===== src/rtl/bus_dev_port_pkg.sv =====
// Shared definitions for the bus device port: address field, broadcast value
// and destination extraction.
package bus_dev_port_pkg;

  localparam int unsigned ADDR_W    = 8;
  localparam int unsigned PKT_MAX_W = 256;

  localparam logic [ADDR_W-1:0] BROADCAST_DEFAULT = 8'hFF;

  // Destination lives in the top ADDR_W bits of a pkt_w-bit packet
  // (the packet is passed zero-extended to PKT_MAX_W).
  function automatic logic [ADDR_W-1:0] get_dest(input logic [PKT_MAX_W-1:0] pkt,
                                                 input int unsigned         pkt_w);
    return ADDR_W'(pkt >> (pkt_w - ADDR_W));
  endfunction

endpackage


===== src/rtl/fifo_sync.sv =====
// Single-clock show-ahead FIFO; a write while full succeeds only alongside
// a read in the same cycle.
module fifo_sync #(
  parameter int unsigned width = 32,
  parameter int unsigned depth = 8
) (
  input  logic             clk,
  input  logic             reset,
  input  logic             wr,
  input  logic [width-1:0] din,
  input  logic             rd,
  output logic [width-1:0] dout,
  output logic             full,
  output logic             empty
);

  localparam int unsigned AW = $clog2(depth);
  localparam int unsigned CW = AW + 1;

  logic [width-1:0] mem [depth];
  logic [AW-1:0]    wr_ptr;
  logic [AW-1:0]    rd_ptr;
  logic [CW-1:0]    cnt;
  logic             do_rd;
  logic             do_wr;

  assign full  = (cnt == CW'(depth));
  assign empty = (cnt == '0);
  assign dout  = mem[rd_ptr];

  assign do_rd = rd & ~empty;
  assign do_wr = wr & (~full | do_rd);

  always_ff @(posedge clk) begin
    if (reset) begin
      wr_ptr <= '0;
      rd_ptr <= '0;
      cnt    <= '0;
    end else begin
      if (do_wr) wr_ptr <= wr_ptr + AW'(1);
      if (do_rd) rd_ptr <= rd_ptr + AW'(1);
      cnt <= cnt + CW'(do_wr) - CW'(do_rd);
    end
  end

  // Storage carries no reset; stale entries are unreachable once pointers clear.
  always_ff @(posedge clk) begin
    if (do_wr && !reset) mem[wr_ptr] <= din;
  end

endmodule


===== src/rtl/bus_dev_port.sv =====
// Bus device port: TX queue toward the bus arbiter, address-filtered RX queue
// toward the host, drop counters and a sticky underflow error.
module bus_dev_port
  import bus_dev_port_pkg::*;
#(
  parameter int unsigned       pckg_sz   = 32,
  parameter int unsigned       depth     = 8,
  parameter logic [ADDR_W-1:0] id        = 8'd0,
  parameter logic [ADDR_W-1:0] broadcast = BROADCAST_DEFAULT
) (
  input  logic               clk,
  input  logic               reset,
  output logic               pndng,
  output logic [pckg_sz-1:0] D_pop,
  input  logic               pop,
  input  logic               push,
  input  logic [pckg_sz-1:0] D_push,
  input  logic               tx_wr,
  input  logic [pckg_sz-1:0] tx_data,
  output logic               tx_full,
  input  logic               rx_rd,
  output logic [pckg_sz-1:0] rx_data,
  output logic               rx_empty,
  output logic [7:0]         rx_ovf_cnt,
  output logic [7:0]         rx_filt_cnt,
  output logic               err
);

  logic              tx_empty;
  logic              rx_full;
  logic [ADDR_W-1:0] dest;
  logic              addr_hit;
  logic              rx_wr;
  logic              rx_drop;
  logic              underflow;

  fifo_sync #(.width(pckg_sz), .depth(depth)) u_tx_fifo (
    .clk   (clk),
    .reset (reset),
    .wr    (tx_wr & ~tx_full),
    .din   (tx_data),
    .rd    (pop),
    .dout  (D_pop),
    .full  (tx_full),
    .empty (tx_empty)
  );

  assign pndng = ~tx_empty;

  assign dest     = get_dest(PKT_MAX_W'(D_push), pckg_sz);
  assign addr_hit = (dest == id) || (dest == broadcast);
  assign rx_wr    = push & addr_hit;
  // A full RX still takes the packet when the host drains an entry this cycle.
  assign rx_drop  = rx_wr & rx_full & ~rx_rd;

  fifo_sync #(.width(pckg_sz), .depth(depth)) u_rx_fifo (
    .clk   (clk),
    .reset (reset),
    .wr    (rx_wr),
    .din   (D_push),
    .rd    (rx_rd),
    .dout  (rx_data),
    .full  (rx_full),
    .empty (rx_empty)
  );

  assign underflow = (pop & tx_empty) | (rx_rd & rx_empty);

  always_ff @(posedge clk) begin
    if (reset) begin
      rx_ovf_cnt  <= '0;
      rx_filt_cnt <= '0;
      err         <= 1'b0;
    end else begin
      if (push && !addr_hit && rx_filt_cnt != 8'hFF) rx_filt_cnt <= rx_filt_cnt + 8'd1;
      if (rx_drop && rx_ovf_cnt != 8'hFF)            rx_ovf_cnt  <= rx_ovf_cnt + 8'd1;
      if (underflow)                                 err         <= 1'b1;
    end
  end

endmodule


===== config.mk =====
export PLATFORM = asap7
export DESIGN_NAME = bus_dev_port
export DESIGN_NICKNAME = d
export VERILOG_FILES = /design/src/rtl/bus_dev_port_pkg.sv /design/src/rtl/fifo_sync.sv /design/src/rtl/bus_dev_port.sv
export SDC_FILE = /design/constraint.sdc
export NUM_CORES = 1
export LEC_CHECK = 0
export ABC_CLOCK_PERIOD_IN_PS = 604
export BUFFER_PORTS_ARGS = -buffer_cell BUFx2_ASAP7_75t_R
export CORE_MARGIN = 1
export CORE_UTILIZATION = 40
export CORNER = TC
export DETAILED_ROUTE_END_ITERATION = 10
export PLACE_DENSITY = 0.7
export SLEW_MARGIN = 20
export SYNTH_ARGS = -nofsm -noshare
export SYNTH_HDL_FRONTEND = slang
export SYNTH_HIERARCHICAL = 1
export SYNTH_MINIMUM_KEEP_SIZE = 0
export SYNTH_SLANG_ARGS = --single-unit

===== constraint.sdc =====
# times in ps, capacitances in fF
create_clock -name clk -period 604 [get_ports clk]
set_input_delay 30.2 -clock clk [delete_from_list [all_inputs] [get_ports clk]]
set_output_delay 30.2 -clock clk [all_outputs]
set_load 0.5 [all_outputs]

==> results of run 1 <==
[sequential cells by signal, summed over array words and instances (netlist names), 4 cells and up, named ones only]
signal and flops:
u_rx_fifo/cnt 4, u_tx_fifo/cnt 4, u_tx_fifo/mem 256, rx_ovf_cnt 8, rx_filt_cnt 8, u_rx_fifo/mem 256
[logic make-up after synthesis]
family | share of synthesized area
compound gates | 0.336
buf+inv | 0.113
simple gates | 0.135
flops | 0.408
xor+xnor | 0.00647
fa+ha+maj | 0.00103
[power by group through the flow]
stage | Sequential, W | Combinational, W | Clock (W)
final | 0.00153 | 0.00113 | 0.000895
after detailed placement | 0.00157 | 0.00107 | 0
after global placement | 0.00157 | 0.00107 | 0
after floorplan | 0.00155 | 0.000952 | 0
after global routing | 0.00154 | 0.00119 | 0.000931
after CTS | 0.00153 | 0.00112 | 0.000898
[per-stage QoR]
step | power, W | area, sq um | cells | hold slack, ps
detailed placement | 0.00264 | 391 | 3313 | 62.8
global placement | 0.00263 | 391 | 3313 | 62.0
floorplan | 0.00250 | 396 | 3102 | 27.4
global route | 0.00366 | 426 | 3621 | 1.59
finish | 0.00355 | 426 | 3621 | 5.14
CTS | 0.00355 | 424 | 3615 | 0.271
[path summary, 6_finish.rpt]
| kind | end | slack, ps | depth (start not counted) |
|---|---|---|---|
| worst min-delay path | u_rx_fifo/mem[4][20] | 5 | 4 |
| worst max-delay path | D_pop[19] | 90 | 5 |
| worst max register to register | u_tx_fifo/mem[2][6] | 130 | 6 |
| worst min register to register | register | 63 | 2 |
[final cells by class]
type,instances,area [sq um]
Clock inverter,8,1.62
Sequential cell,555,162
Clock buffer,53,13.7
Timing Repair Buffer,437,34.5
Inverter,363,15.9
Multi-Input combinational cell,1914,190
Fill cell,4733,559
Tap cell,291,8.49
[worst max-delay path, cell delays in order (launching register included)]
cell and delay, ps:
DFFHQNx3 110, BUFx10 65, OA211x2 74, OR3x1 32
OA21x2 19, BUFx2 19
[placed cells by master, fill, tap and decap left out, types with 7 or more instances in the layout]
cell,instances
DFFHQNx1,551
AO21x1,539
BUFx2,399
INVx1,361
AOI21x1,356
NAND2x1,208
OA211x2,202
AND3x1,184
AO21x2,116
NOR2x1,75
OA21x2,75
OR3x1,69
BUFx16f,30
AND2x2,28
BUFx3,27
XNOR2x2,12
BUFx10,12
OR4x1,9
OR2x2,7
BUFx6f,7
[metal layers]
metal	track usage	vias up	share of wire
M5	0.0138	0	0.021
M1	-	10900	-
M4	0.0144	159	0.091
M2	0.234	15400	0.42
M6	0	0	0
M7	0	-	0
M3	0.176	1524	0.47
==> metrics, run 1 <==
status=finished, final reports clean; maximum achievable frequency=~2000 MHz; grt ovf=0; Setup crit start kind=register; ANT cells=0; Worst Setup Path Type=register to output port; YS warnings=34; Die Y-Extent=around 33 microns; combinational cell fraction of total power=0.318; first-pass GRT wire length=around 13000 microns; Max Cap Viol=0; clock sink count=roughly 560; cell area after synthesis=between 300 and 400 sq um; final setup TNS=0 ps; routed wl M4=773 microns; post-synth cell types=37; ys flop type=DFFHQNx1; Skew-Pair Late Insertion Delay=96 ps; Int Power=around 0.0025 W; vias in the first global route=24600; Sw Ratio=0.299; Via Count=between 20000 and 30000; unrepaired setup endpoints after global routing=no; Worst Hold Class=primary input to register; Yosys reg bits=between 500 and 600; nets@finish=around 3400; largest net degree at the start of global routing=~160; Detailed Route Iter0 Violations=roughly 550; WL/cell=about 2.4 microns; Worst slew margin=0.157; # setup viols final=0; PwrDens=approximately 8300 mW/mm^2; Syn-to-layout area delta=7.41%; CTS max path bufs=3; Initial Utilization=0.403; P_sw=about 0.0011 W; # Post-CTS Setup Buffers=0; # port buffers=between 150 and 200; Async SR Flop Fraction=0; DR WL M3=around 4000 microns; Post-DRT Antenna Nets=0; H-tree levels=2; row count=roughly 120; I/O pin cnt=around 150; Max Clock Skew=about 11 ps; synthesized area per cell=around 0.13 sq um; Clk pwr share=0.252; CTS Buf Count=34; largest cells by area after synthesis=DFFHQNx1, AO21x1, AOI21x1, OA211x2, NAND2x1; Core Util, Final=0.432; area share of the largest cell type after synthesis=0.408; CP max FO=121; Placeable Area=a little under 0.001 sq mm; WP data required=574 ps; period utilisation layout=0.850; top-count cell post-synth=DFFHQNx1; Crit Reg-Reg Startpoint=u_tx_fifo/cnt[2]; Routed M2 length=between 3000 and 4000 microns; Post-Synthesis Cells=just over 3000; Hold Path Origin=D_push[20]; LEAKAGE=around 400 nW; CP arrival=483 ps; Post-synth top cells=DFFHQNx1, AO21x1, INVx1; pre-CTS WS=around 140 ps; power share of the sequential group=0.430; sequential-to-total area share from yosys stat=0.408; First-pass DRT Iterations=4; share of layout cells above drive strength 1=0.287; Clock Tree Root=BUFx8; post-synth top area cell=DFFHQNx1; Resize count post-CTS=0; Hold Fails Final Rpt=0; GRT Overall Usage=0.0901; Tightest Pin Transition=270 ps; Max IR drop VDD=around 0.0041 V; DIE WIDTH=~33 microns; Hold Buf Count CTS=roughly 240; DRC viols=0; CTS tree=done; Worst setup EP type=output port; synthesized net count=approximately 3200; max-slew violations=0; Final HPWL DP=around 4600 microns; Placer Congestion=~0.53; min Tclk post-route=514 ps; clk slew on worst S/H paths=~18 ps; die area=0.00112 sq mm; DR vias/cell=between 7 and 8; Final Worst Setup Slack=between 90 and 100 ps; final WL=8530 microns
Note: power is estimated with default switching activity, not from simulation.
==> inputs of run 2 (changes only) <==
- RECOVER_POWER: default -> 50
==> metrics, run 2 (synthesis gave the netlist of run 1 again) <==
ANT cells=0 (unchanged); status=finished, violations left; GRT Overall Usage=0.0901 (unchanged); Post-DRT Antenna Nets=0 (unchanged); clock sink count=555 (unchanged); combinational cell fraction of total power=0.317 (about the same); # port buffers=153 (unchanged); Initial Utilization=0.403 (unchanged); Worst Hold Depth=4 (unchanged); I/O pin cnt=154 (unchanged); Max Cap Viol=0 (unchanged); Worst slew margin=-0.526 (-0.683); failing checks=slew limit; Worst Hold Class=primary input to register; H-tree levels=2 (unchanged); Clk pwr share=0.252 (about the same); Skew-Pair Late Insertion Delay=96 ps (about the same); Crit path max-delay family=buffers and inverters; Placer Congestion=0.535 (unchanged); Hold Buf Count CTS=241 (unchanged); final WL=8530 microns (about the same); # setup viols final=0 (unchanged); Int Power=0.00249 W (about the same); Clock Tree Root=BUFx8; Final HPWL DP=4610 microns (unchanged); PwrDens=8350 mW/mm^2 (about the same); nets@finish=3377 (unchanged); final setup TNS=0 ps (unchanged); placed cells=3313 (unchanged); First-pass DRT Iterations=4 (unchanged); unrepaired setup endpoints after global routing=no; first-pass GRT wire length=13200 microns (unchanged); grt ovf=0 (unchanged); Tightest Pin Transition=488 ps (+218 ps); Final Instance Count excl. Fillers=3621 (unchanged); DRC viols=0 (unchanged); CP max FO=76 (-37%); max-slew violations=90 (+90); die area=0.00112 sq mm (unchanged); WL/cell=2.36 microns (about the same); # Post-CTS Setup Buffers=0 (unchanged); critical path, cell by cell=NAND3x2 -> OA211x2 -> BUFx2 -> AOI21x1 -> AO21x1 -> BUFx2; Max Clock Skew=10.7 ps (-0.400 ps); Crit path top cell by count=BUFx2; min Tclk post-route=523 ps (+9.75 ps); Slowest cell on crit path=BUFx2; share of layout cells above drive strength 1=0.286 (-0.000601); P_sw=0.00106 W (about the same); routed wl M4=787 microns (+1.8%); LEAKAGE=401 nW (-0.30%); Syn-to-layout area delta=7.33% (about the same); largest net degree at the start of global routing=161 (unchanged); period utilisation layout=0.867 (+0.0161); critical path depth in cells=6 (+1); WP data required=689 ps (+116 ps); Sw Ratio=0.299 (about the same); CTS max path bufs=3 (unchanged); Max stage delay on crit path=165 ps (+55 ps); Via Count=27900 (-0.31%); Resize count post-CTS=0 (unchanged); top flop regs=u_rx_fifo/mem (256), u_tx_fifo/mem (256); Hold Fails Final Rpt=0 (unchanged); row count=116 (unchanged); Placeable Area=984 sq um (unchanged); DR WL M3=4040 microns (about the same); worst path bufs/invs=2 (unchanged); commonest non-fill, non-tap cells in the layout=DFFHQNx1, AO21x1, BUFx2; power share of the sequential group=0.431 (about the same); Routed M2 length=3540 microns (-0.31%); Die Y-Extent=33.5 microns (unchanged); most common cell after layout, fill and taps aside=DFFHQNx1; CTS Buf Count=34 (unchanged); DIE WIDTH=33.5 microns (unchanged); reg2reg path depth=6 (unchanged); Worst Setup Path Type=register to register; Max IR drop VDD=0.00413 V (about the same); CP arrival=609 ps (+125 ps); Worst setup EP type=register; Detailed Route Iter0 Violations=528 (-3.8%); maximum achievable frequency=1910 MHz (-1.9%); clk slew on worst S/H paths=17 ps (about the same); Setup crit start kind=register; DR vias/cell=7.70 (-0.31%); vias in the first global route=24600 (unchanged); CTS tree=done
-- run 2: worst min-delay path: stages --
cell,delay [ps]
BUFx2,16
BUFx2,18
BUFx2,24
AO21x1,23
-- run 2: cell type report --
class | instances | area [sq um]
Tap cell | 291 | 8.49
Timing Repair Buffer | 437 | 34.3
Clock buffer | 53 | 13.7
Sequential cell | 555 | 162
Inverter | 363 | 15.9
Multi-Input combinational cell | 1914 | 189
Clock inverter | 8 | 1.62
Fill cell | 4736 | 559
-- run 2: path summary, 6_finish.rpt --
check                                         start                   end  slack [ps]
worst max-delay path               u_rx_fifo/cnt[2]  u_rx_fifo/mem[5][19]          81
worst min register to register  u_rx_fifo/rd_ptr[1]              register          63
worst max register to register     u_rx_fifo/cnt[2]  u_rx_fifo/mem[5][19]          81
worst min-delay path                     D_push[17]  u_rx_fifo/mem[3][17]           5
-- run 2: power groups by stage --
stage / combinational [W] / sequential (W) / clock, W
after global routing: 0.00119 / 0.00154 / 0.000931
after detailed placement: 0.00107 / 0.00157 / 0
after global placement: 0.00107 / 0.00157 / 0
final: 0.00113 / 0.00153 / 0.000895
after floorplan: 0.000952 / 0.00155 / 0
after CTS: 0.00112 / 0.00153 / 0.000898
-- run 2: routing by layer --
metal / track usage / vias to the layer above / part of all wire
M7: 0 / - / 0
M6: 0 / 0 / 0
M5: 0.0138 / 0 / 0.020
M4: 0.0144 / 157 / 0.092
M3: 0.176 / 1515 / 0.47
M2: 0.234 / 15300 / 0.41
M1: - / 10900 / -
-- run 2: metrics by stage --
stage	hold WS, ps	area [sq um]	setup WS [ps]	utilization	total power (W)
floorplan	27.4	396	216	-	0.00250
global placement	62.0	391	142	0.397	0.00263
detailed placement	62.8	391	140	0.397	0.00264
CTS	0.271	424	132	0.431	0.00355
global route	1.59	425	71.1	0.432	0.00366
finish	4.74	425	80.6	0.432	0.00355
==> inputs of run 3 (changes only) <==
- CTS_BUF_LIST: default -> BUFx16f_ASAP7_75t_R
==> metrics, run 3 (synthesis gave the netlist of run 1 again) <==
status=finished, violations left; failing checks=slew limit; PwrDens=8340 mW/mm^2 (about the same); WL/cell=2.41 microns (+2.4%); Max Cap Viol=0 (unchanged); worst path bufs/invs=2 (unchanged); Hold Path Origin=tx_data[2]; Max IR drop VDD=0.00404 V (-2.3%); WP data required=574 ps (-116 ps); CTS max path bufs=3 (unchanged); critical path, cell by cell=BUFx10 -> OA211x2 -> OR3x1 -> OA21x2 -> BUFx2; top flop regs=u_rx_fifo/mem (256), u_tx_fifo/mem (256); Skew-Pair Late Insertion Delay=79 ps (-16 ps); Die Y-Extent=33.5 microns (unchanged); # Post-CTS Setup Buffers=0 (unchanged); Tightest Pin Transition=489 ps (+0.607 ps); Detailed Route Iter0 Violations=598 (+13%); die area=0.00112 sq mm (unchanged); Final HPWL DP=4610 microns (unchanged); Setup crit start kind=register; DIE WIDTH=33.5 microns (unchanged); Worst Setup Path Type=register to output port; DRC viols=0 (unchanged); Worst Hold Class=primary input to register; filler instances=4713 (-0.49%); Tot Pwr=0.00349 W (-1.6%); Hold Fails Final Rpt=0 (unchanged); unrepaired setup endpoints after global routing=no; LEAKAGE=392 nW (-2.3%); CP max FO=121 (+59%); first-pass GRT wire length=13100 microns (-0.61%); Post-DRT Antenna Nets=0 (unchanged); nets@finish=3294 (-2.5%); maximum achievable frequency=1990 MHz (+4.1%); max-slew violations=83 (-7.8%); Crit path max-delay family=flip-flops; ANT cells=0 (unchanged); Max stage delay on crit path=111 ps (-54 ps); I/O pin cnt=154 (unchanged); min Tclk post-route=503 ps (-20.5 ps); combinational cell fraction of total power=0.317 (about the same); period utilisation layout=0.833 (-0.0340); clk slew on worst S/H paths=18 ps (about the same); most common cell after layout, fill and taps aside=DFFHQNx1; Int Power=0.00243 W (-2.3%); Slowest cell on crit path=DFFHQNx3; GRT Overall Usage=0.0899 (-0.000189); Crit Reg-Reg Startpoint=u_rx_fifo/cnt[2]; grt ovf=0 (unchanged); clock sink count=555 (unchanged); row count=116 (unchanged); Resize count post-CTS=0 (unchanged); CTS tree=done; vias in the first global route=24200 (-1.6%); Core Util, Final=0.425 (-0.00687); power share of the sequential group=0.438 (+0.007); Initial Utilization=0.403 (unchanged); P_sw=0.00106 W (about the same); Hold Buf Count CTS=157 (-35%); Clk pwr share=0.245 (-0.007); Placeable Area=984 sq um (unchanged); Worst slew margin=-0.528 (-0.00190); Max Clock Skew=8.99 ps (-1.74 ps); Via Count=27400 (-1.5%); H-tree levels=2 (unchanged); CTS Buf Count=34 (unchanged); share of layout cells above drive strength 1=0.267 (-0.0195); final setup TNS=0 ps (unchanged); # port buffers=153 (unchanged); Clock Tree Root=BUFx16f; Placer Congestion=0.535 (unchanged); commonest non-fill, non-tap cells in the layout=DFFHQNx1, AO21x1, INVx1; Worst setup EP type=output port; Syn-to-layout area delta=5.62%; # setup viols final=0 (unchanged); final WL=8540 microns (about the same); CP arrival=473 ps (-136 ps); largest net degree at the start of global routing=161 (unchanged); First-pass DRT Iterations=4 (unchanged); Sw Ratio=0.304 (+0.00508); DR vias/cell=7.76 (+0.81%)
run 3: changes by cell type in the layout (fill, tap and decap cells not counted):
| cell | previous run | this run |
|---|---|---|
| INVx1 | 361 | 365 |
| BUFx2 | 408 | 322 |
| BUFx8 | 5 | 0 |
| BUFx16f | 30 | 37 |
| BUFx24 | 5 | 4 |
| BUFx10 | 12 | 4 |
| BUFx3 | 20 | 19 |
| INVx2 | 1 | 13 |
| BUFx4f | 5 | 0 |
run 3: layer usage:
layer / routed length [microns] / vias to the layer above / GRT usage
M3: 4030 / 1479 / 0.175
M1: - / 10700 / -
M2: 3550 / 15100 / 0.233
M7: 0 / - / 0
M4: 773 / 160 / 0.0144
M6: 0 / 0 / 0
M5: 188 / 0 / 0.0148
run 3: worst register-to-register path, stage delays in order (launching register included):
cell	delay, ps
DFFHQNx1	80
NAND3x2	42
OA211x2	63
BUFx2	163
AOI21x1	111
AO21x1	32
run 3: cell type report:
cell class | instances | area [sq um] | share of cell area
Sequential cell | 555 | 162 | 0.387
Tap cell | 291 | 8.49 | 0.0203
Clock buffer | 37 | 11.9 | 0.0284
Inverter | 363 | 15.9 | 0.0380
Timing Repair Buffer | 354 | 28.4 | 0.0679
Multi-Input combinational cell | 1914 | 189 | 0.453
Clock inverter | 24 | 2.49 | 0.00596
run 3: final timing paths:
kind                            slack (ps)  cells after the start                   end
worst max-delay path                   101                      5             D_pop[19]
worst min-delay path                     7                      4   u_tx_fifo/mem[5][2]
worst max register to register         103                      5  u_rx_fifo/mem[6][18]
worst min register to register          63                      2              register
run 3: metrics by stage:
stage                     hold WS (ps)  worst slack [ps]  std cells  area (sq um)
after floorplan                   27.4               216       3102           396
after global placement            62.0               142       3313           391
after detailed placement          62.8               140       3313           391
after CTS                        0.120               145       3531           417
after global routing              1.76              89.5       3538           419
final                             7.14               101       3538           419
run 3: power by group through the flow:
stage | logic, W | registers (W) | clock network, W
floorplan | 0.000952 | 0.00155 | 0
global placement | 0.00107 | 0.00157 | 0
detailed placement | 0.00107 | 0.00157 | 0
CTS | 0.00109 | 0.00153 | 0.000860
global route | 0.00117 | 0.00154 | 0.000893
finish | 0.00111 | 0.00153 | 0.000856
